`config.mk`:
```
export PLATFORM = asap7
export DESIGN_NAME = router_pkt_ctrl
export DESIGN_NICKNAME = d
export VERILOG_FILES = /design/src/rtl/router_pkt_ctrl.sv
export SDC_FILE = /design/constraint.sdc
export NUM_CORES = 1
export LEC_CHECK = 0
export BUFFER_PORTS_ARGS = -buffer_cell BUFx2_ASAP7_75t_R
export CELL_PAD_IN_SITES_DETAIL_PLACEMENT = 1
export CELL_PAD_IN_SITES_GLOBAL_PLACEMENT = 1
export CORE_MARGIN = 2
export CORE_UTILIZATION = 47
export CORNER = BC
export CTS_CLUSTER_SIZE = 10
export DETAILED_ROUTE_END_ITERATION = 16
export PLACE_DENSITY_LB_ADDON = 0.1
export SYNTH_ARGS = -nofsm -noshare
export SYNTH_HDL_FRONTEND = slang
export SYNTH_HIERARCHICAL = 1
export SYNTH_MINIMUM_KEEP_SIZE = 0
export SYNTH_SLANG_ARGS = --single-unit
```
`constraint.sdc`:
```
# times in ps, capacitances in fF
create_clock -name clock -period 280 [get_ports clock]
set_clock_uncertainty 10 [all_clocks]
set_input_delay 0 -clock clock [delete_from_list [all_inputs] [get_ports clock]]
set_output_delay 0 -clock clock [all_outputs]
set_load 10 [all_outputs]
```
`src/rtl/router_pkt_ctrl.sv`:
```
// Ingress controller for the 1x3 packet router: decodes the header byte,
// steers header/payload/parity into one of three FIFOs, checks length and
// parity, and flushes any output port that is left undrained too long.

// Per-port drain watchdog: pulses soft_reset after TIMEOUT consecutive stalled cycles.
module router_pkt_tmo #(
    parameter int TIMEOUT = 30
) (
    input  logic clock,
    input  logic reset,
    input  logic stall,
    output logic soft_reset
);
    localparam int TW = (TIMEOUT > 1) ? $clog2(TIMEOUT) : 1;

    logic [TW-1:0] tcnt;

    // Count stalled cycles; the TIMEOUT-th one fires the pulse and restarts the count.
    always_ff @(posedge clock) begin
        if (reset) begin
            tcnt       <= '0;
            soft_reset <= 1'b0;
        end else if (stall) begin
            if (tcnt == TW'(TIMEOUT - 1)) begin
                tcnt       <= '0;
                soft_reset <= 1'b1;
            end else begin
                tcnt       <= tcnt + TW'(1);
                soft_reset <= 1'b0;
            end
        end else begin
            tcnt       <= '0;
            soft_reset <= 1'b0;
        end
    end
endmodule

module router_pkt_ctrl #(
    parameter int TIMEOUT = 30
) (
    input  logic       clock,
    input  logic       reset,
    input  logic       pkt_valid,
    input  logic [7:0] data_in,
    input  logic [2:0] fifo_full,
    input  logic [2:0] fifo_empty,
    input  logic [2:0] read_enb,
    output logic       busy,
    output logic [2:0] write_enb,
    output logic [7:0] fifo_wdata,
    output logic       lfd,
    output logic       err,
    output logic [2:0] soft_reset
);
    localparam int NUM_PORTS = 3;

    typedef enum logic [2:0] {
        IDLE,
        WAIT_EMPTY,
        LOAD,
        CHECK,
        DROP
    } state_t;

    state_t     state, state_nxt;
    logic [1:0] dest;
    logic [7:0] hdr;
    logic [7:0] parity;
    logic [7:0] rx_par;
    logic [5:0] cnt;

    // One-hot port selects; address 3 decodes to no port at all, which keeps
    // every per-port lookup in range.
    logic [2:0] hdr_sel, dest_sel;
    logic       hdr_empty, dest_empty, dest_full, dest_sr;
    logic [NUM_PORTS-1:0] stall;

    assign hdr_sel    = 3'b001 << data_in[1:0];
    assign dest_sel   = 3'b001 << dest;
    assign hdr_empty  = |(fifo_empty & hdr_sel);
    assign dest_empty = |(fifo_empty & dest_sel);
    assign dest_full  = |(fifo_full & dest_sel);
    assign dest_sr    = |(soft_reset & dest_sel);
    assign stall      = ~fifo_empty & ~read_enb;

    router_pkt_tmo #(.TIMEOUT(TIMEOUT)) u_tmo [NUM_PORTS-1:0] (
        .clock      (clock),
        .reset      (reset),
        .stall      (stall),
        .soft_reset (soft_reset)
    );

    // State register.
    always_ff @(posedge clock) begin
        if (reset) state <= IDLE;
        else       state <= state_nxt;
    end

    // Next state plus the zero-latency write path and source back-pressure.
    always_comb begin
        state_nxt  = state;
        busy       = 1'b0;
        write_enb  = '0;
        lfd        = 1'b0;
        fifo_wdata = data_in;
        case (state)
            IDLE: begin
                if (pkt_valid) begin
                    if (data_in[1:0] == 2'd3) begin
                        state_nxt = DROP;
                    end else if (hdr_empty) begin
                        write_enb = hdr_sel;
                        lfd       = 1'b1;
                        state_nxt = LOAD;
                    end else begin
                        state_nxt = WAIT_EMPTY;
                    end
                end
            end
            WAIT_EMPTY: begin
                busy = 1'b1;
                if (dest_sr) begin
                    state_nxt = DROP;
                end else if (dest_empty) begin
                    // Source has already moved past the header; replay the latched copy.
                    write_enb  = dest_sel;
                    lfd        = 1'b1;
                    fifo_wdata = hdr;
                    state_nxt  = LOAD;
                end
            end
            LOAD: begin
                busy = dest_full;
                if (!dest_full) begin
                    if (dest_sr) begin
                        // Port was flushed under us: swallow this byte and the rest.
                        state_nxt = pkt_valid ? DROP : IDLE;
                    end else begin
                        write_enb = dest_sel;
                        if (!pkt_valid) state_nxt = CHECK;
                    end
                end else if (dest_sr) begin
                    state_nxt = DROP;
                end
            end
            CHECK: begin
                busy      = 1'b1;
                state_nxt = IDLE;
            end
            DROP: begin
                if (!pkt_valid) state_nxt = IDLE;
            end
            default: state_nxt = IDLE;
        endcase
        if (reset) begin
            write_enb = '0;
            lfd       = 1'b0;
        end
    end

    // Packet bookkeeping: header latch, running parity, byte count and error flag.
    always_ff @(posedge clock) begin
        if (reset) begin
            dest   <= '0;
            hdr    <= '0;
            parity <= '0;
            rx_par <= '0;
            cnt    <= '0;
            err    <= 1'b0;
        end else begin
            case (state)
                IDLE: begin
                    if (pkt_valid) begin
                        // Parity seeds with the header on both the direct and the
                        // WAIT_EMPTY path; nothing else touches it until LOAD.
                        hdr    <= data_in;
                        parity <= data_in;
                        cnt    <= '0;
                        err    <= 1'b0;
                        if (data_in[1:0] != 2'd3) dest <= data_in[1:0];
                    end
                end
                LOAD: begin
                    if (!dest_full) begin
                        if (dest_sr) begin
                            if (!pkt_valid) err <= 1'b1;
                        end else if (pkt_valid) begin
                            parity <= parity ^ data_in;
                            if (cnt != 6'h3F) cnt <= cnt + 6'd1;
                        end else begin
                            rx_par <= data_in;
                        end
                    end
                end
                CHECK: err <= (parity != rx_par) || (cnt != hdr[7:2]);
                DROP: begin
                    if (!pkt_valid) err <= 1'b1;
                end
                default: ;
            endcase
        end
    end
endmodule

```
`asap7_excerpts/config.mk`:
```
# Some lines of asap7/config.mk
# The design's config.mk overrides what is set with ?=.
export DONT_USE_CELLS          = *x1p*_ASAP7* *xp*_ASAP7*
export DONT_USE_CELLS          += SDF* ICG*
export PLACE_DENSITY ?= 0.60
export MIN_ROUTING_LAYER       ?= M2
export MIN_CLK_ROUTING_LAYER   ?= M4
export MAX_ROUTING_LAYER       ?= M7
```
`asap7_excerpts/tech.lef`:
```
# Some lines of asap7/lef/asap7_tech_1x_201209.lef
LAYER M1
  TYPE ROUTING ;
  DIRECTION VERTICAL ;
  PITCH 0.036 ;
  WIDTH 0.018 ;
END M1
LAYER M2
  TYPE ROUTING ;
  DIRECTION HORIZONTAL ;
  WIDTH 0.018 ;
  PITCH 0.045 0.036 ;
END M2
LAYER M3
  TYPE ROUTING ;
  DIRECTION VERTICAL ;
  PITCH 0.036 ;
  WIDTH 0.018 ;
END M3
LAYER M4
  TYPE ROUTING ;
  DIRECTION HORIZONTAL ;
  PITCH 0.048 ;
  WIDTH 0.024 ;
END M4
LAYER M5
  TYPE ROUTING ;
  DIRECTION VERTICAL ;
  PITCH 0.048 ;
  WIDTH 0.024 ;
END M5
LAYER M6
  TYPE ROUTING ;
  DIRECTION HORIZONTAL ;
  PITCH 0.064 ;
  WIDTH 0.032 ;
END M6
LAYER M7
  TYPE ROUTING ;
  DIRECTION VERTICAL ;
  PITCH 0.064 ;
  WIDTH 0.032 ;
  TYPE ROUTING ;
  DIRECTION VERTICAL ;
END M7
# Some lines of asap7/lef/asap7sc7p5t_28_R_1x_220121a.lef
SITE asap7sc7p5t
  CLASS CORE ;
  SIZE 0.054 BY 0.270 ;
END asap7sc7p5t
```
`asap7_excerpts/setRC.tcl`:
```
# Some lines of asap7/setRC.tcl
# Resistance in kohm and capacitance in fF, per um of wire. Final timing uses extracted values instead.
set_layer_rc -layer M2 -resistance 4.62311E-02 -capacitance 1.84542E-01
set_layer_rc -layer M3 -resistance 3.63251E-02 -capacitance 1.53955E-01
set_layer_rc -layer M4 -resistance 2.03083E-02 -capacitance 1.89434E-01
set_layer_rc -layer M5 -resistance 1.93005E-02 -capacitance 1.71593E-01
set_layer_rc -layer M6 -resistance 1.18619E-02 -capacitance 1.76146E-01
set_layer_rc -layer M7 -resistance 1.25311E-02 -capacitance 1.47030E-01
set_wire_rc -signal -resistance 3.23151E-02 -capacitance 1.73323E-01
set_wire_rc -clock -resistance 5.13971E-02 -capacitance 1.44549E-01
```
`asap7_excerpts/cells.lib`:
```
/* An excerpt, not the whole library; the values are those that the flow read. Cells: for some kinds
   of gate, the type with the most instances after synthesis (run 1). Some cells of the worst setup
   path after synthesis (run 1) are included. Delay tables are given for some arcs of that path, cut
   to the rows and columns near its slews and loads. Of an arc's conditions, only those that set its
   delay on the path are kept. Units and nominal conditions, the same in each file, are given once.
   Everything else is left out. */
/* asap7/lib/NLDM/asap7sc7p5t_AO_RVT_FF_nldm_211120.lib.gz */
library (asap7sc7p5t_AO_RVT_FF_nldm_211120) {
  delay_model : table_lookup;
  capacitive_load_unit (1,ff);
  leakage_power_unit : "1pW";
  time_unit : "1ps";
  voltage_unit : "1V";
  input_threshold_pct_fall : 50;
  input_threshold_pct_rise : 50;
  nom_temperature : 0;
  nom_voltage : 0.77;
  output_threshold_pct_fall : 50;
  output_threshold_pct_rise : 50;
  slew_lower_threshold_pct_fall : 10;
  slew_lower_threshold_pct_rise : 10;
  slew_upper_threshold_pct_fall : 90;
  slew_upper_threshold_pct_rise : 90;
  operating_conditions (PVT_0P77V_0C) {
    process : 1;
    temperature : 0;
    voltage : 0.77;
  }
  lu_table_template (delay_template_7x7_x1) {
    variable_1 : input_net_transition;
    variable_2 : total_output_net_capacitance;
  }
  cell (AO21x1_ASAP7_75t_R) {
    area : 0.08748;
    leakage_power () {
      value : 82.0151;
    }
    pin (Y) {
      direction : output;
      function : "(A1 * A2) + (B)";
    }
    pin (A1) {
      direction : input;
      capacitance : 0.620008;
    }
    pin (A2) {
      direction : input;
      capacitance : 0.634173;
    }
    pin (B) {
      direction : input;
      capacitance : 0.634463;
    }
  }
  cell (AOI221x1_ASAP7_75t_R) {
    area : 0.20412;
    pin (Y) {
      direction : output;
      function : "(!A1 * !B1 * !C) + (!A1 * !B2 * !C) + (!A2 * !B1 * !C) + (!A2 * !B2 * !C)";
      timing () {
        related_pin : "B1";
        timing_sense : negative_unate;
        timing_type : combinational;
        when : "(A1 * !A2 * B2 * !C)";
        cell_fall (delay_template_7x7_x1) {
          index_1 ("10, 20");
          index_2 ("5.76, 11.52");
          values ( \
            "32.2465, 55.2002", \
            "35.0659, 58.0405" \
          );
        }
      }
    }
    pin (A1) {
      direction : input;
      capacitance : 0.975663;
    }
    pin (A2) {
      direction : input;
      capacitance : 0.929709;
    }
    pin (B1) {
      direction : input;
      capacitance : 0.978058;
    }
    pin (B2) {
      direction : input;
      capacitance : 0.937198;
    }
    pin (C) {
      direction : input;
      capacitance : 0.953341;
    }
  }
}
/* asap7/lib/NLDM/asap7sc7p5t_INVBUF_RVT_FF_nldm_220122.lib.gz */
library (asap7sc7p5t_INVBUF_RVT_FF_nldm_211120) {
  lu_table_template (delay_template_7x7_x1) {
    variable_1 : input_net_transition;
    variable_2 : total_output_net_capacitance;
  }
  cell (BUFx6f_ASAP7_75t_R) {
    area : 0.1458;
    pin (Y) {
      direction : output;
      function : "A";
      timing () {
        related_pin : "A";
        timing_sense : positive_unate;
        timing_type : combinational;
        cell_fall (delay_template_7x7_x1) {
          index_1 ("10, 20");
          index_2 ("5.76, 11.52, 23.04");
          values ( \
            "14.9841, 17.745, 22.5971", \
            "18.0847, 20.795, 25.6444" \
          );
        }
      }
    }
    pin (A) {
      direction : input;
      capacitance : 1.33316;
    }
  }
  cell (INVx1_ASAP7_75t_R) {
    area : 0.04374;
    leakage_power () {
      value : 32.6162;
    }
    pin (Y) {
      direction : output;
      function : "!A";
      timing () {
        related_pin : "A";
        timing_sense : negative_unate;
        timing_type : combinational;
        cell_rise (delay_template_7x7_x1) {
          index_1 ("5, 10, 20, 40");
          index_2 ("5.76, 11.52, 23.04");
          values ( \
            "18.4988, 33.611, 63.8098", \
            "20.1878, 35.2695, 65.3812", \
            "23.6779, 38.7117, 68.7532", \
            "30.6086, 45.8807, 76.0423" \
          );
        }
      }
    }
    pin (A) {
      direction : input;
      capacitance : 0.683716;
    }
  }
}
/* asap7/lib/NLDM/asap7sc7p5t_OA_RVT_FF_nldm_211120.lib.gz */
library (asap7sc7p5t_OA_RVT_FF_nldm_211120) {
  lu_table_template (delay_template_7x7_x1) {
    variable_1 : input_net_transition;
    variable_2 : total_output_net_capacitance;
  }
  cell (OA211x2_ASAP7_75t_R) {
    area : 0.11664;
    leakage_power () {
      value : 109.87;
    }
    pin (Y) {
      direction : output;
      function : "(A1 * B * C) + (A2 * B * C)";
    }
    pin (A1) {
      direction : input;
      capacitance : 0.541166;
    }
    pin (A2) {
      direction : input;
      capacitance : 0.570419;
    }
    pin (B) {
      direction : input;
      capacitance : 0.437017;
    }
    pin (C) {
      direction : input;
      capacitance : 0.447261;
    }
  }
  cell (OA21x2_ASAP7_75t_R) {
    area : 0.10206;
    pin (Y) {
      direction : output;
      function : "(A1 * B) + (A2 * B)";
      timing () {
        related_pin : "A2";
        timing_sense : positive_unate;
        timing_type : combinational;
        cell_fall (delay_template_7x7_x1) {
          index_1 ("5, 10");
          index_2 ("1.44, 2.88");
          values ( \
            "16.8908, 19.3758", \
            "18.2879, 20.7219" \
          );
        }
      }
    }
    pin (A1) {
      direction : input;
      capacitance : 0.618357;
    }
    pin (A2) {
      direction : input;
      capacitance : 0.64849;
    }
    pin (B) {
      direction : input;
      capacitance : 0.636321;
    }
  }
}
/* asap7/lib/NLDM/asap7sc7p5t_SIMPLE_RVT_FF_nldm_211120.lib.gz */
library (asap7sc7p5t_SIMPLE_RVT_FF_nldm_250407) {
  lu_table_template (delay_template_7x7) {
    variable_1 : input_net_transition;
    variable_2 : total_output_net_capacitance;
  }
  cell (AND2x2_ASAP7_75t_R) {
    area : 0.08748;
    pin (Y) {
      direction : output;
      function : "(A * B)";
      timing () {
        related_pin : "B";
        timing_sense : positive_unate;
        timing_type : combinational;
        cell_rise (delay_template_7x7) {
          index_1 ("20, 40, 80");
          index_2 ("1.44, 2.88");
          values ( \
            "18.674, 21.1732", \
            "22.2, 24.7497", \
            "26.787, 29.3834" \
          );
        }
      }
    }
    pin (A) {
      direction : input;
      capacitance : 0.565527;
    }
    pin (B) {
      direction : input;
      capacitance : 0.577011;
    }
  }
  cell (NAND2x1_ASAP7_75t_R) {
    area : 0.08748;
    cell_leakage_power : 73.0228;
    leakage_power () {
      value : 73.0228;
    }
    pin (Y) {
      direction : output;
      function : "(!A) + (!B)";
    }
    pin (A) {
      direction : input;
      capacitance : 1.07898;
    }
    pin (B) {
      direction : input;
      capacitance : 1.08055;
    }
  }
}
/* asap7/lib/NLDM/asap7sc7p5t_SEQ_RVT_FF_nldm_220123.lib */
library (asap7sc7p5t_SEQ_RVT_FF_nldm_220123) {
  lu_table_template (delay_template_7x7) {
    variable_1 : input_net_transition;
    variable_2 : total_output_net_capacitance;
  }
  cell (DFFHQNx1_ASAP7_75t_R) {
    area : 0.2916;
    leakage_power () {
      value : 150.698;
    }
    pin (QN) {
      direction : output;
      function : "IQN";
      timing () {
        related_pin : "CLK";
        timing_sense : non_unate;
        timing_type : rising_edge;
        cell_fall (delay_template_7x7) {
          index_1 ("5, 10");
          index_2 ("0.72, 1.44");
          values ( \
            "32.221, 35.789", \
            "33.746, 37.3171" \
          );
        }
      }
    }
    pin (CLK) {
      direction : input;
      capacitance : 0.52201;
    }
    pin (D) {
      direction : input;
      capacitance : 0.62135;
    }
    ff (IQN,IQNN) {
      clocked_on : "CLK";
      next_state : "!D";
    }
  }
}
```
# == Use of the excerpt's cells after synthesis (run 1) ==
# synth_cell_usage
lib_cell,n,area_um2
DFFHQNx1,54,15.746
INVx1,35,1.531
OA211x2,30,3.499
NAND2x1,29,2.537
AO21x1,20,1.750
AND2x2,15,1.312
OA21x2,12,1.225
BUFx6f,2,0.292
AOI221x1,1,0.204
types not in the excerpt (30),150,17.452
all cells,348,45.548

# == Slew, load and delay along the worst setup path after synthesis (run 1) ==
# Ideal clock, no wire load.
# synth_path_start
path_type,flip-flop to flip-flop
launch_clk_at_ps,0.0
# synth_arcs
lib_cell,pins,edges,in_slew_ps,fanout,load_fF,cell_delay_ps,out_arrival_ps
DFFHQNx1,CLK -> QN,rise -> fall,0.0,1,0.68,30.5,30.5
INVx1,A -> Y,fall -> rise,12.7,2,10.58,33.7,64.2
AND2x2,B -> Y,rise -> rise,64.3,1,0.63,23.5,87.8
AO21x2,B -> Y,rise -> rise,7.7,5,4.20,16.8,104.6
AOI221x1,B1 -> Y,rise -> fall,17.7,8,7.24,40.3,144.9
AO21x2,A1 -> Y,fall -> fall,75.5,8,4.34,38.5,183.4
BUFx6f,A -> Y,fall -> fall,16.8,10,8.48,18.4,201.7
OA211x2,B -> Y,fall -> fall,10.8,1,0.65,25.8,227.6
OA21x2,A2 -> Y,fall -> fall,9.2,1,0.62,16.7,244.3
# synth_capture
t_arrival_ps,244.3
required_time_ps,263.0
slack_ps,18.7

==> summary by stage, run 1 <==
GRT
Entering global routing, the biggest net connects 20 pins. The remaining global-route overflow is 0. The first global-routing pass estimated between 1.5 and 2 mm of wire. The via count of the first global-routing pass is roughly 3500. For this run, the total global-route usage over all layers was measured as 0.0696.

Final layout
The final-stage net count is 470. Relative to the synthesized area, the layout overhead comes to 22.1%. The diode insertion count for antenna repair is 0.

The fraction of the core area covered by cells at the end of the flow is 0.602. The total of fill cells in the finished design is about 710. The share of post-route cells with drive strength above 1 is 0.492.

Detailed routing
The detailed-routing iteration count for the pre-antenna-repair pass is 4. The M4 layer wire length in the routed design is 90 um. The ratio of routed vias to standard cells is around 7. Wires add up to 1.12 mm. The remaining routing DRC violations is 0.

The routed layout has roughly 3600 vias. The first routing iteration left about 130 violations. The routed length on M3 is between 500 and 600 um. Dividing the detail-routed wire length by the instance count gives about 2.1 um.

In this run the remaining antenna-violating nets after routing total 0. In the final routing, the length of wire on M2 measures 420 um.

Clocking
The clock latency at the later pin of the worst-skew pair is between 40 and 50 ps. The clock-pin slew reported for the worst setup and hold paths after clock tree synthesis is 43 ps. The H-tree level count is 2. The TritonCTS clock tree is built. The clock passes through at most 2 buffers. The number of clock sinks is 54. The clock root buffer master is BUFx2_ASAP7_75t_R. The total CTS buffers is 5.

STA
The number of hold violations in the final report is 0. For the pin with the worst max-slew slack, the measured transition is 89.7 ps. Static timing analysis puts the maximum clock frequency at between 3000 and 4000 MHz. Dividing the final minimum period by the clock period gives 0.980. The minimum clock period after layout is approximately 270 ps.

The number of pins exceeding their max-slew limit in the final report is 0. Measured against its own limit, the worst slew margin works out to 0.720. The final-report setup violation count is 0.

Die
The die is between 10 and 15 um wide. The row count is 35. The initial utilization of the core area, before any placement, comes to 0.493. The core area is between 90 and 100 um2. For this design the top-level I/O count stands at 37.

From bottom edge to top edge, the die measures approximately 14 um. The die outline area is between 150 and 200 um2.

Synth
After synthesis, the netlist uses 39 different library cells. The synthesized netlist cell count is about 350. The average footprint of a synthesized cell is 0.131 um2.

In the synthesized netlist, the cells that appear most often are DFFHQNx1_ASAP7_75t_R (54), INVx1_ASAP7_75t_R (35), OA211x2_ASAP7_75t_R (30). Of the post-synthesis cell area, the dominant cell type holds 0.346. The synthesized netlist occupies a cell area of roughly 46 um2.

The number of warnings printed during yosys synthesis is 35. In the synthesized netlist the dominant register cell turns out to be DFFHQNx1_ASAP7_75t_R. The most frequently used cell type in the post-synthesis netlist is DFFHQNx1_ASAP7_75t_R.

The post-synthesis net count is around 370. In the post-synthesis netlist, the biggest area contributors are DFFHQNx1_ASAP7_75t_R (35%), OA211x2_ASAP7_75t_R (7.7%), NAND2x1_ASAP7_75t_R (5.6%). The number of storage elements in the synthesis netlist is 54. The portion of the post-synthesis area used by sequential elements is 0.346. Counting flops with an async set or reset pin after synthesis yields a share of 0. Of all cell types, the one taking the most synthesized area is DFFHQNx1_ASAP7_75t_R.

Placed design
During placement, the flow inserted port buffers numbering 36. The wire-length estimate of the detail-placed layout is 748 um. The routability congestion estimate from global placement is 0.536.

Pwr
The cell area power density is 21300 mW/mm2. Across the VDD grid, the largest voltage drop is just under 5 mV. In this run the static leakage power is approximately 0.034 uW. Total power for the finished layout comes to 1180 uW.

Flow run
The count of maximum capacitance violations is 0.

Critical path
The arrival time at the worst endpoint is around 260 ps. The required time of the critical path is 270 ps. The worst setup path category is reg2out.

The type of element capturing the critical path is an output port. STA classifies the critical path startpoint as a flop. Of all nets on the critical path, the largest fanout is 7.

Min path
In this run the worst hold path is classified as in2reg.

Status
The flow ran to the end, and the final reports show no timing, DRC or antenna violations.
stage by stage:
| stage | cells | hold WS, ps | TNS [ps] | instance area, um2 | setup slack (ps) |
|---|---|---|---|---|---|
| after floorplan | 348 | -14.7 | 0 | 45.5 | 18.7 |
| after global placement | 447 | 11.4 | 0 | 49.6 | 39.7 |
| after detailed placement | 447 | 11.9 | 0 | 49.6 | 36.9 |
| after CTS | 518 | 0.110 | -0.167 | 55.1 | -0.167 |
| after global routing | 521 | 0.486 | -0.963 | 55.6 | -0.563 |
| final | 521 | 1.73 | 0 | 55.6 | 5.61 |
cells in the final DEF, fill, tap and decap left out, drive strengths merged, types with 3 or more instances in the layout:
master	count
AND3	23
NOR2	16
OR4	4
INV	39
NAND2	29
OR3	17
AOI211	11
OAI21	7
BUF	116
AO21	22
AO32	3
DFFHQN	54
AND4	4
OA211	30
XNOR2	4
AO22	5
OA21	12
AOI21	8
XOR2	15
AND2	16
layout make-up:
cell class | count | area (um2) | area share
Clock buffer | 5 | 0.365 | 0.00656
Inverter | 36 | 1.59 | 0.0286
Clock inverter | 3 | 0.350 | 0.00629
Timing Repair Buffer | 111 | 8.59 | 0.154
Multi-Input combinational cell | 242 | 26.9 | 0.484
Tap cell | 70 | 2.04 | 0.0367
Sequential cell | 54 | 15.8 | 0.284
path summary, 6_finish.rpt:
path | to | start | cells after the start | slack [ps]
worst max-delay path | write_enb[1] | dest[0]$_SDFFE_PP0P_ | 8 | 6
worst min-delay path | hdr[5]$_SDFFE_PP0P_ | data_in[5] | 5 | 2
worst max register to register | rx_par[2]$_SDFFE_PP0P_ | dest[0]$_SDFFE_PP0P_ | 8 | 29
worst min register to register | hdr[0]$_SDFFE_PP0P_ | hdr[0]$_SDFFE_PP0P_ | 1 | 30
worst max-delay path: stages, from the launching register on:
cell and delay [ps]:
DFFHQNx2_ASAP7_75t_R 57, BUFx3_ASAP7_75t_R 18, AND2x4_ASAP7_75t_R 13, AO211x2_ASAP7_75t_R 18
AOI221x1_ASAP7_75t_R 20, AO22x2_ASAP7_75t_R 27, AO33x2_ASAP7_75t_R 31, AND2x2_ASAP7_75t_R 15
BUFx6f_ASAP7_75t_R 16
cell families after synthesis:
logic type	Yosys count	share of synthesized area
flip-flops	54	0.346
buffers and inverters	52	0.0647
XOR/XNOR	19	0.0669
AO/OA/AOI/OAI	107	0.283
AND/OR/NAND/NOR	116	0.239
registers in the layout, summed over array words and instances, names as in the netlist:
signal	count
u_tmo/soft_reset	3
dest	2
cnt	6
err	1
state	3
parity	8
hdr	8
u_tmo/tcnt	15
rx_par	8
layer usage:
layer | up-vias | share of wire | GRT usage
M2 | 2016 | 0.38 | 0.144
M5 | 0 | 0.016 | 0.0123
M1 | 1433 | - | -
M3 | 145 | 0.52 | 0.152
M4 | 22 | 0.081 | 0.0251
M7 | - | 0 | 0
M6 | 0 | 0 | 0
what timing repair did:
item                                    CTS  global route
pin swaps                                 1             1
hold endpoints to repair                 46             2
setup buffers                             5             1
hold buffers                             58             2
endpoints found under the setup margin   11             9
resized for setup                         4            14
report_power, final:
group	switching (uW)	leakage (uW)	internal (uW)
Sequential	43.5	0.00888	368
Combinational	328	0.0250	292
Clock	115	0.000511	37.8
(Power assumes the default switching activity.)
==> inputs of run 2 (changes only) <==
--- a/config.mk
+++ b/config.mk
@@ -8,8 +8,8 @@
 export BUFFER_PORTS_ARGS = -buffer_cell BUFx2_ASAP7_75t_R
 export CELL_PAD_IN_SITES_DETAIL_PLACEMENT = 1
 export CELL_PAD_IN_SITES_GLOBAL_PLACEMENT = 1
-export CORE_MARGIN = 2
-export CORE_UTILIZATION = 47
+export CORE_MARGIN = 1
+export CORE_UTILIZATION = 51
 export CORNER = BC
 export CTS_CLUSTER_SIZE = 10
 export DETAILED_ROUTE_END_ITERATION = 16
==> constraint.sdc (replaced) <==
# times in ps, capacitances in fF
create_clock -name clock -period 320 [get_ports clock]
set_clock_uncertainty 10 [all_clocks]
set_input_delay 0 -clock clock [delete_from_list [all_inputs] [get_ports clock]]
set_output_delay 0 -clock clock [all_outputs]
set_load 10 [all_outputs]
==> run 2 against run 1 <==
Against the previous run: wire length shrank 7.2%; design area shrank 1.9%; first-iteration DRC count shrank 29%; die area shrank 32%; global-route usage grew 2.7 points; non-clock buffer count shrank 11; sequential power shrank 9.7%; core utilization grew 3.0 points; largest cell class unchanged; sequential share of layout area grew 0.53 points; final cell count shrank 2.5%; count of clock-buffer cells in the layout grew 2; via count shrank 2.7%; largest power group unchanged.
==> summary by stage, run 2 (synthesis gave the netlist of run 1 again) <==
Status
The run finished with clean final reports.

Critical path
The worst stage delay on the critical path was 63 ps (+5 ps). The arrival time at the worst endpoint came to 292 ps (+28 ps). STA classifies the critical path endpoint as an output port. The largest fanout on the critical path was 9 (+2). The worst flop-to-flop path startpoint is dest[0]$_SDFFE_PP0P_. The cell family contributing the most delay on the critical path is compound AO/OA/AOI/OAI gates. The worst register-to-register path ends at parity[4]$_SDFFE_PP0P_. The logic depth of the worst register-to-register path was 7 (-1). The critical path in this run is classified as reg2out. The critical path buffer and inverter count came to 2 (unchanged). The cell with the largest stage delay on the worst path is DFFHQNx1_ASAP7_75t_R.

The signal on the critical path passes through INVx2 > AO21x2 > AOI211x1 > AO22x1 > AO33x2 > AND2x2 > BUFx2. The slack of the worst reg-to-reg path is 53 ps (+24 ps). The worst setup path is launched from a flop.

The required time of the critical path is 310 ps (+40 ps).

STA
The actual transition at the worst max-transition pin is 171 ps (+81.4 ps). Setup repair after global routing left no endpoint under its margin. The relative slew slack is 0.465 (-0.254). The setup slack after layout is 18.1 ps (+12.5 ps). The number of pins exceeding their max-slew limit in the final report was 0 (unchanged). The final total negative setup slack came to 0 ps (unchanged).

The final clock period utilization by the worst path is 0.943. The number of hold violations in the final report is 0 (unchanged). After layout, the minimum clock period comes to around 300 ps. Derived from the worst setup path, the maximum achievable clock frequency is ~3300 MHz. The final-report setup violation count is 0 (unchanged).

Pwr
The switching portion of total power is 0.391 (-0.0201). The cell area power density is 19000 mW/mm2 (-11%). The power share of the clock group was 0.150 (+0.021). The relative contribution of combinational cells to total power came to 0.493 (-0.031).

The post-route total power came to 1040 uW (-12%). The standby leakage power was 0.0330 uW (-4.0%). The net switching power figure is 406 uW (-17%).

The register share of total power is 0.358 (+0.011). The maximum ir drop on the vdd rail was 5.04 mV (+1.9%). The cell-internal power was 633 uW (-9.4%).

Detailed routing
The remaining number of nets flagged by the antenna check after routing is 0 (unchanged). The remaining routing DRC violations came to 0 (unchanged). The DRC violation total after the first TritonRoute iteration was 89 (-29%). The ratio of routed vias to standard cells is 6.93 (-0.16%). The total wire length is 1.04 mm (-7.2%). The M4 layer wire length in the routed design is 63 um (-30%).

The total routed wire length on the M2 layer came to 395 um (-6.0%). The detailed-routing iteration count for the pre-antenna-repair pass is 3 (-1). The overall via count from detail_route is 3520 (-2.7%).

The routed length on M3 came to 557 um (-4.8%). The average wire per cell in the routed design is 2.04 um (-4.8%). Routed signal wires occupy layers up through M5.

Final layout
The flip-flop count of the largest register, all copies and words added was 15 (unchanged). The area taken by flip-flops and latches came to 15.7 um2 (about the same). The footprint of the multi-input gates is 26.9 um2 (-0.16%).

Leaving out fill and tap cells, the most frequent cell in the layout is BUFx2_ASAP7_75t_R. The growth of design area from synthesis to finish is 19.7%. The register with the most flip-flops in the final layout is u_tmo/tcnt. The diode insertion count for antenna repair came to 0 (unchanged). The share of post-route cells with drive strength above 1 is 0.470 (-0.0218). The total of fill cells in the finished design is 667 (-6.2%). The final-stage net count is 459 (-2.3%). The library cells used most frequently in the layout, excluding fill and tap cells, are BUFx2_ASAP7_75t_R (98), DFFHQNx1_ASAP7_75t_R (54), INVx1_ASAP7_75t_R (35).

GRT
The global router's overall resource usage is 0.0969 (+0.0273). The global-route wire length before repair is 1.68 mm (-4.4%). The via count of the first global-routing pass is 3528 (+1.3%). The largest net degree at the start of global routing was 35 (+75%).

The remaining global-route overflow is 0 (unchanged).

Clocking
TritonCTS built the clock tree. The buffer depth of the longest clock path is 2 (unchanged). The total CTS buffers was 5 (unchanged).

The quantity of gates resized following cts is 0 (-4). The number of clock sinks is 54 (unchanged). The H-tree level count came to 2 (unchanged). The tree is rooted in a BUFx2_ASAP7_75t_R. The clock-pin slew reported for the worst setup and hold paths after clock tree synthesis is 37 ps (-6 ps).

The clock latency at the later pin of the worst-skew pair is 45 ps (-3 ps).

Min path
The critical hold path startpoint is data_in[0]. The path class of the tightest hold or removal check is in2reg. The count of cells along the worst hold path is 6 (+1).

The worst hold path terminates at state[0]$_SDFFE_PP0P_.

Die
The row count is 34 (-2.9%). The die height is 11.5 um (-17%). The top-level I/O count is 37 (unchanged).

The initial core utilization is 0.528 (+0.0349). The floorplan die width is 11.5 um (-17%). The die outline area is 131 um2 (-32%). The core area came to 86.3 um2 (-6.6%).

Placed design
The routability congestion estimate from global placement is 0.514 (-4.2%). The pre-CTS setup slack is 49.3 ps (+12.3 ps). The count of input and output buffers was 36 (unchanged). The HPWL reported at the end of detailed placement is 697 um (-6.9%).

Flow run
The count of maximum capacitance violations is 0 (unchanged).
-- run 2: cell types whose count changed in the layout (fill, tap and decap cells not counted), moves of 2 or more --
cell	previous run	this run
BUFx3_ASAP7_75t_R	19	8
BUFx2_ASAP7_75t_R	94	98
BUFx6f_ASAP7_75t_R	3	0
AO22x1_ASAP7_75t_R	3	5
AO22x2_ASAP7_75t_R	2	0
INVx5_ASAP7_75t_R	2	0
-- run 2: cell type report --
cell class | instances | area share
Clock inverter | 1 | 0.00134
Clock buffer | 7 | 0.0160
Sequential cell | 54 | 0.289
Multi-Input combinational cell | 242 | 0.493
Timing Repair Buffer | 100 | 0.136
Tap cell | 68 | 0.0364
Inverter | 36 | 0.0291
-- run 2: stage by stage --
stage                     utilization  area, um2  hold WS [ps]  cells
after global routing            0.632       54.5          2.59    508
final                           0.632       54.5          1.93    508
after floorplan                     -       45.5         -14.7    348
after detailed placement        0.571       49.2          11.1    441
after global placement          0.571       49.2          11.3    441
after CTS                       0.629       54.3          1.51    505
-- run 2: per-layer routing --
metal,global-route usage,vias to the layer above
M1,-,1411
M2,0.207,1946
M3,0.217,139
M4,0.0216,24
M5,0.0199,0
M6,0,0
M7,0,-
-- run 2: what timing repair did --
action,CTS,global route
hold buffers,56,0
endpoints found under the setup margin,0,2
setup buffers,0,3
hold endpoints to repair,46,0
-- run 2: worst max-delay path by stage --
stage,startpoint,end,cells past startpoint
floorplan,u_tmo[0]/soft_reset$_SDFF_PP0_,parity[6]$_SDFFE_PP0P_,8
global placement,dest[0]$_SDFFE_PP0P_,parity[4]$_SDFFE_PP0P_,6
detailed placement,dest[0]$_SDFFE_PP0P_,parity[4]$_SDFFE_PP0P_,6
CTS,dest[0]$_SDFFE_PP0P_,write_enb[1],7
global route,dest[0]$_SDFFE_PP0P_,write_enb[0],7
finish,dest[0]$_SDFFE_PP0P_,write_enb[0],7
-- run 2: worst min-delay path: stages --
cell and delay [ps]:
BUFx2_ASAP7_75t_R 10, BUFx2_ASAP7_75t_R 18, NAND2x1_ASAP7_75t_R 7, AO32x1_ASAP7_75t_R 19, NAND2x1_ASAP7_75t_R 8, OAI21x1_ASAP7_75t_R 7
-- run 2: power by group through the flow --
| stage | Clock, uW | Sequential [uW] | Combinational, uW |
|---|---|---|---|
| floorplan | 0 | 366 | 439 |
| global placement | 0 | 382 | 471 |
| detailed placement | 0 | 382 | 476 |
| CTS | 157 | 372 | 504 |
| global route | 162 | 375 | 531 |
| finish | 155 | 372 | 511 |
==> inputs of run 3 (changes only) <==
--- a/config.mk
+++ b/config.mk
@@ -5,11 +5,12 @@
 export SDC_FILE = /design/constraint.sdc
 export NUM_CORES = 1
 export LEC_CHECK = 0
+export ABC_AREA = 1
 export BUFFER_PORTS_ARGS = -buffer_cell BUFx2_ASAP7_75t_R
 export CELL_PAD_IN_SITES_DETAIL_PLACEMENT = 1
 export CELL_PAD_IN_SITES_GLOBAL_PLACEMENT = 1
 export CORE_MARGIN = 1
-export CORE_UTILIZATION = 51
+export CORE_UTILIZATION = 52
 export CORNER = BC
 export CTS_CLUSTER_SIZE = 10
 export DETAILED_ROUTE_END_ITERATION = 16
==> run 3 against run 2 <==
Against the previous run: first-iteration DRC count fell by 60%; sequential cell count did not move; combinational power rose by 42%; clock power rose by 8%; worst setup slack got worse by 3.3 ps; final cell count rose by 18%; hold slack improved by 1.2 ps; global-route usage fell by 0.36 points; critical path type unchanged; critical endpoint unchanged.
==> summary by stage, run 3 <==
GRT
The fraction of M3 tracks used by global routing is 0.218 (+0.00147). The layer flagged by global routing as most heavily used is M3. The M2 layer usage reported by global route is 0.182 (-0.0252). The via count of the first global-routing pass is 3966 (+12%). The global router's overall resource usage came to 0.0933 (-0.00360). The remaining global-route overflow is 0 (unchanged). The global-route wire length before repair is 1.82 mm (+8.2%). The largest net degree at the start of global routing is 24 (-31%).

The M4 global-route usage is 0.0282 (+0.00652).

Placed design
The count of input and output buffers is 36 (unchanged). The routability congestion estimate from global placement is 0.562 (+9.3%). The placed cell count is 541 (+23%). The HPWL reported at the end of detailed placement is 769 um (+10%).

Detailed routing
The total wire length is 1.09 mm (+5.4%). The M4 layer wire length in the routed design was 54 um (-14%). The remaining routing DRC violations came to 0 (unchanged).

The DRC violation total after the first TritonRoute iteration is 36 (-60%). The detailed-routing iteration count for the pre-antenna-repair pass came to 2 (-1). The ratio of routed vias to standard cells was 6.25 (-9.8%).

The overall via count from detail_route was 3752 (+6.6%). The total routed wire length on the M2 layer is 409 um (+3.5%). The remaining number of nets flagged by the antenna check after routing is 0 (unchanged). The routed length on M3 is 605 um (+8.6%). The average wire per cell in the routed design is 1.82 um (-11%).

Critical path
The start point of the critical path is dest[0]$_SDFFE_PP0P_. The end point of the critical path is write_enb[0]. The slack of the worst reg-to-reg path is 47 ps (-6 ps). The required time of the critical path was 310 ps (about the same). The worst setup path is of the reg2out kind. The endpoint identified for the worst register-to-register timing path is cnt[2]$_SDFFE_PP0P_.

The arrival time at the worst endpoint is 295 ps (+3 ps). The largest fanout on the critical path came to 15 (+6). The worst setup path is launched from a flop. The worst setup path is captured at an output port. In this run the critical register-to-register path is launched from dest[0]$_SDFFE_PP0P_. The logic depth of the worst register-to-register path was 9 (+2).

Synth
Of all cell types, the one taking the most synthesized area is DFFHQNx1_ASAP7_75t_R. The synthesized netlist cell count is 442 (+27%). The share of async-settable or async-resettable flops after synthesis was 0 (unchanged). By count the netlist is led by NOR2x1_ASAP7_75t_R (73), DFFHQNx1_ASAP7_75t_R (54), NAND2x1_ASAP7_75t_R (46). The number of warnings printed during yosys synthesis is 35 (unchanged). The mapped cell area is 56.2 um2 (+23%). The number of distinct library cell variants in the gate-level netlist after synthesis was 33 (-15%). The primary flip-flop cell chosen by synthesis mapping is DFFHQNx1_ASAP7_75t_R. The area share of the leading cell type in the synthesized netlist is 0.280 (-0.0656). The portion of the post-synthesis area used by sequential elements is 0.280 (-0.0656). The most frequently used cell type in the post-synthesis netlist is NOR2x1_ASAP7_75t_R. Sorting the synthesized cells by area gives the leading types as DFFHQNx1_ASAP7_75t_R (28%), NOR2x1_ASAP7_75t_R (11%), NAND2x1_ASAP7_75t_R (7.2%). The post-synthesis net count is 462 (+26%).

The number of storage elements in the synthesis netlist came to 54 (unchanged). The average footprint of a synthesized cell is 0.127 um2 (-2.8%).

STA
Setup repair after global routing left no endpoint under its margin. The final-report setup violation count is 0 (unchanged). The number of hold violations in the final report came to 0 (unchanged). The minimum clock period after layout is 305 ps (+3.27 ps). The final clock period utilization by the worst path is 0.954 (+0.0102). The actual transition at the worst max-transition pin is 103 ps (-68.3 ps). The number of pins exceeding their max-slew limit in the final report was 0 (unchanged). The final total negative setup slack is 0 ps (unchanged). The maximum clock rate is 3280 MHz (-1.1%). The relative slew slack is 0.679 (+0.213).

Final layout
Counting flops per register, the top entry is u_tmo/tcnt. The diode insertion count for antenna repair is 0 (unchanged). The final non-filler cell total came to 600 (+18%).

The area taken by flip-flops and latches is 15.8 um2 (about the same). The share of post-route cells with drive strength above 1 is 0.406 (-0.0640). The flip-flop count of the largest register, all copies and words added was 15 (unchanged). The total of fill cells in the finished design is 829 (+24%). The library cells used most frequently in the layout, excluding fill and tap cells, are BUFx2_ASAP7_75t_R (92), NOR2x1_ASAP7_75t_R (73), DFFHQNx1_ASAP7_75t_R (53). The final-stage net count is 543 (+18%). The growth of design area from synthesis to finish is 14.5%. The leading cell type in the layout, fill and taps excluded is BUFx2_ASAP7_75t_R. The footprint of the multi-input gates is 36.2 um2 (+35%).

Die
The core area was 106 um2 (+23%). The row count is 38 (+12%). The die outline area is 154 um2 (+17%). The floorplan die width came to 12.4 um (+8.3%). The top-level I/O count came to 37 (unchanged). The initial core utilization is 0.529 (about the same). The die height is 12.4 um (+8.3%).

Pwr
The cell area power density is 20000 mW/mm2 (+4.9%). The maximum ir drop on the vdd rail is 12.0 mV (+140%). The post-route total power came to 1290 uW (+24%). The standby leakage power is 0.0406 uW (+23%).

Clocking
The clock-pin slew reported for the worst setup and hold paths after clock tree synthesis is 40 ps (+3 ps). The total setup buffers inserted after CTS was 0 (unchanged). The total CTS buffers is 5 (unchanged). The clock latency at the later pin of the worst-skew pair is 48 ps (+4 ps). CTS placed an instance of BUFx2_ASAP7_75t_R at the clock tree root.

The buffer depth of the longest clock path is 2 (unchanged). The H-tree level count is 2 (unchanged). TritonCTS built the clock tree.

The number of clock sinks is 54 (unchanged).

Min path
The count of cells along the worst hold path was 6 (unchanged). In this run the worst hold path is classified as in2reg.

Flow run
The count of maximum capacitance violations was 0 (unchanged).

Status
The flow ran to the end, and the final reports show no timing, DRC or antenna violations.
==> run 3: kinds of logic (layout without fill, tap and decap cells) <==
family | Yosys count | in the layout | synth area share
AND/OR/NAND/NOR | 200 | 200 | 0.378
flip-flops | 54 | 54 | 0.280
AO/OA/AOI/OAI | 92 | 92 | 0.176
XOR/XNOR | 30 | 30 | 0.0856
buffers and inverters | 66 | 148 | 0.0804
==> run 3: through the flow <==
stage / instance area [um2] / util / hold slack (ps) / setup slack, ps
2_1_floorplan: 56.2 / - / -4.43 / 85.7
3_3_place_gp: 59.4 / 0.558 / 13.0 / 62.0
3_5_place_dp: 59.4 / 0.558 / 13.2 / 56.3
4_1_cts: 64.1 / 0.603 / 0.406 / 7.92
5_1_grt: 64.4 / 0.605 / 1.07 / 0.923
6_report: 64.4 / 0.605 / 3.13 / 14.8
==> run 3: layer usage <==
layer	vias up	part of all wire
M7	-	0
M2	2056	0.37
M1	1573	-
M3	104	0.55
M4	19	0.049
M5	0	0.020
M6	0	0
==> run 3: worst min-delay path by stage <==
| stage | from | slack (ps) | to |
|---|---|---|---|
| floorplan | data_in[2] | -4 | rx_par[2]$_SDFFE_PP0P_ |
| CTS | fifo_full[2] | 0.4 | err$_SDFFE_PP0P_ |
| global placement | data_in[2] | 13 | rx_par[2]$_SDFFE_PP0P_ |
| finish | fifo_full[2] | 3 | err$_SDFFE_PP0P_ |
| detailed placement | data_in[5] | 13 | rx_par[5]$_SDFFE_PP0P_ |
| global route | fifo_full[2] | 1 | err$_SDFFE_PP0P_ |
==> run 3: repair_timing <==
item / 4_1_cts / 5_1_grt
endpoints found under the setup margin: 1 / 3
hold buffers: 51 / 0
gates resized for setup: 1 / 2
endpoints found under the hold margin: 54 / 0
==> run 3: layout make-up <==
cell class / count / area share
Clock buffer: 7 / 0.0143
Clock inverter: 1 / 0.00181
Inverter: 49 / 0.0383
Multi-Input combinational cell: 322 / 0.562
Sequential cell: 54 / 0.245
Tap cell: 76 / 0.0344
Timing Repair Buffer: 91 / 0.104
==> run 3: power breakdown <==
part / switching (uW) / leakage [uW] / internal [uW]
registers: 59.1 / 0.00888 / 336
clock network: 92.9 / 0.000859 / 74.2
logic: 410 / 0.0309 / 313
total: 562 / 0.0406 / 724
==> run 3: worst max-delay path: stages, from the launching register on <==
cell	delay, ps
DFFHQNx1_ASAP7_75t_R	47
BUFx3_ASAP7_75t_R	27
NAND3x1_ASAP7_75t_R	17
NAND2x2_ASAP7_75t_R	23
NOR3x2_ASAP7_75t_R	19
AND2x4_ASAP7_75t_R	21
INVx3_ASAP7_75t_R	16
NAND2x1_ASAP7_75t_R	19
NAND2x1_ASAP7_75t_R	15
AOI21x1_ASAP7_75t_R	9
BUFx2_ASAP7_75t_R	29
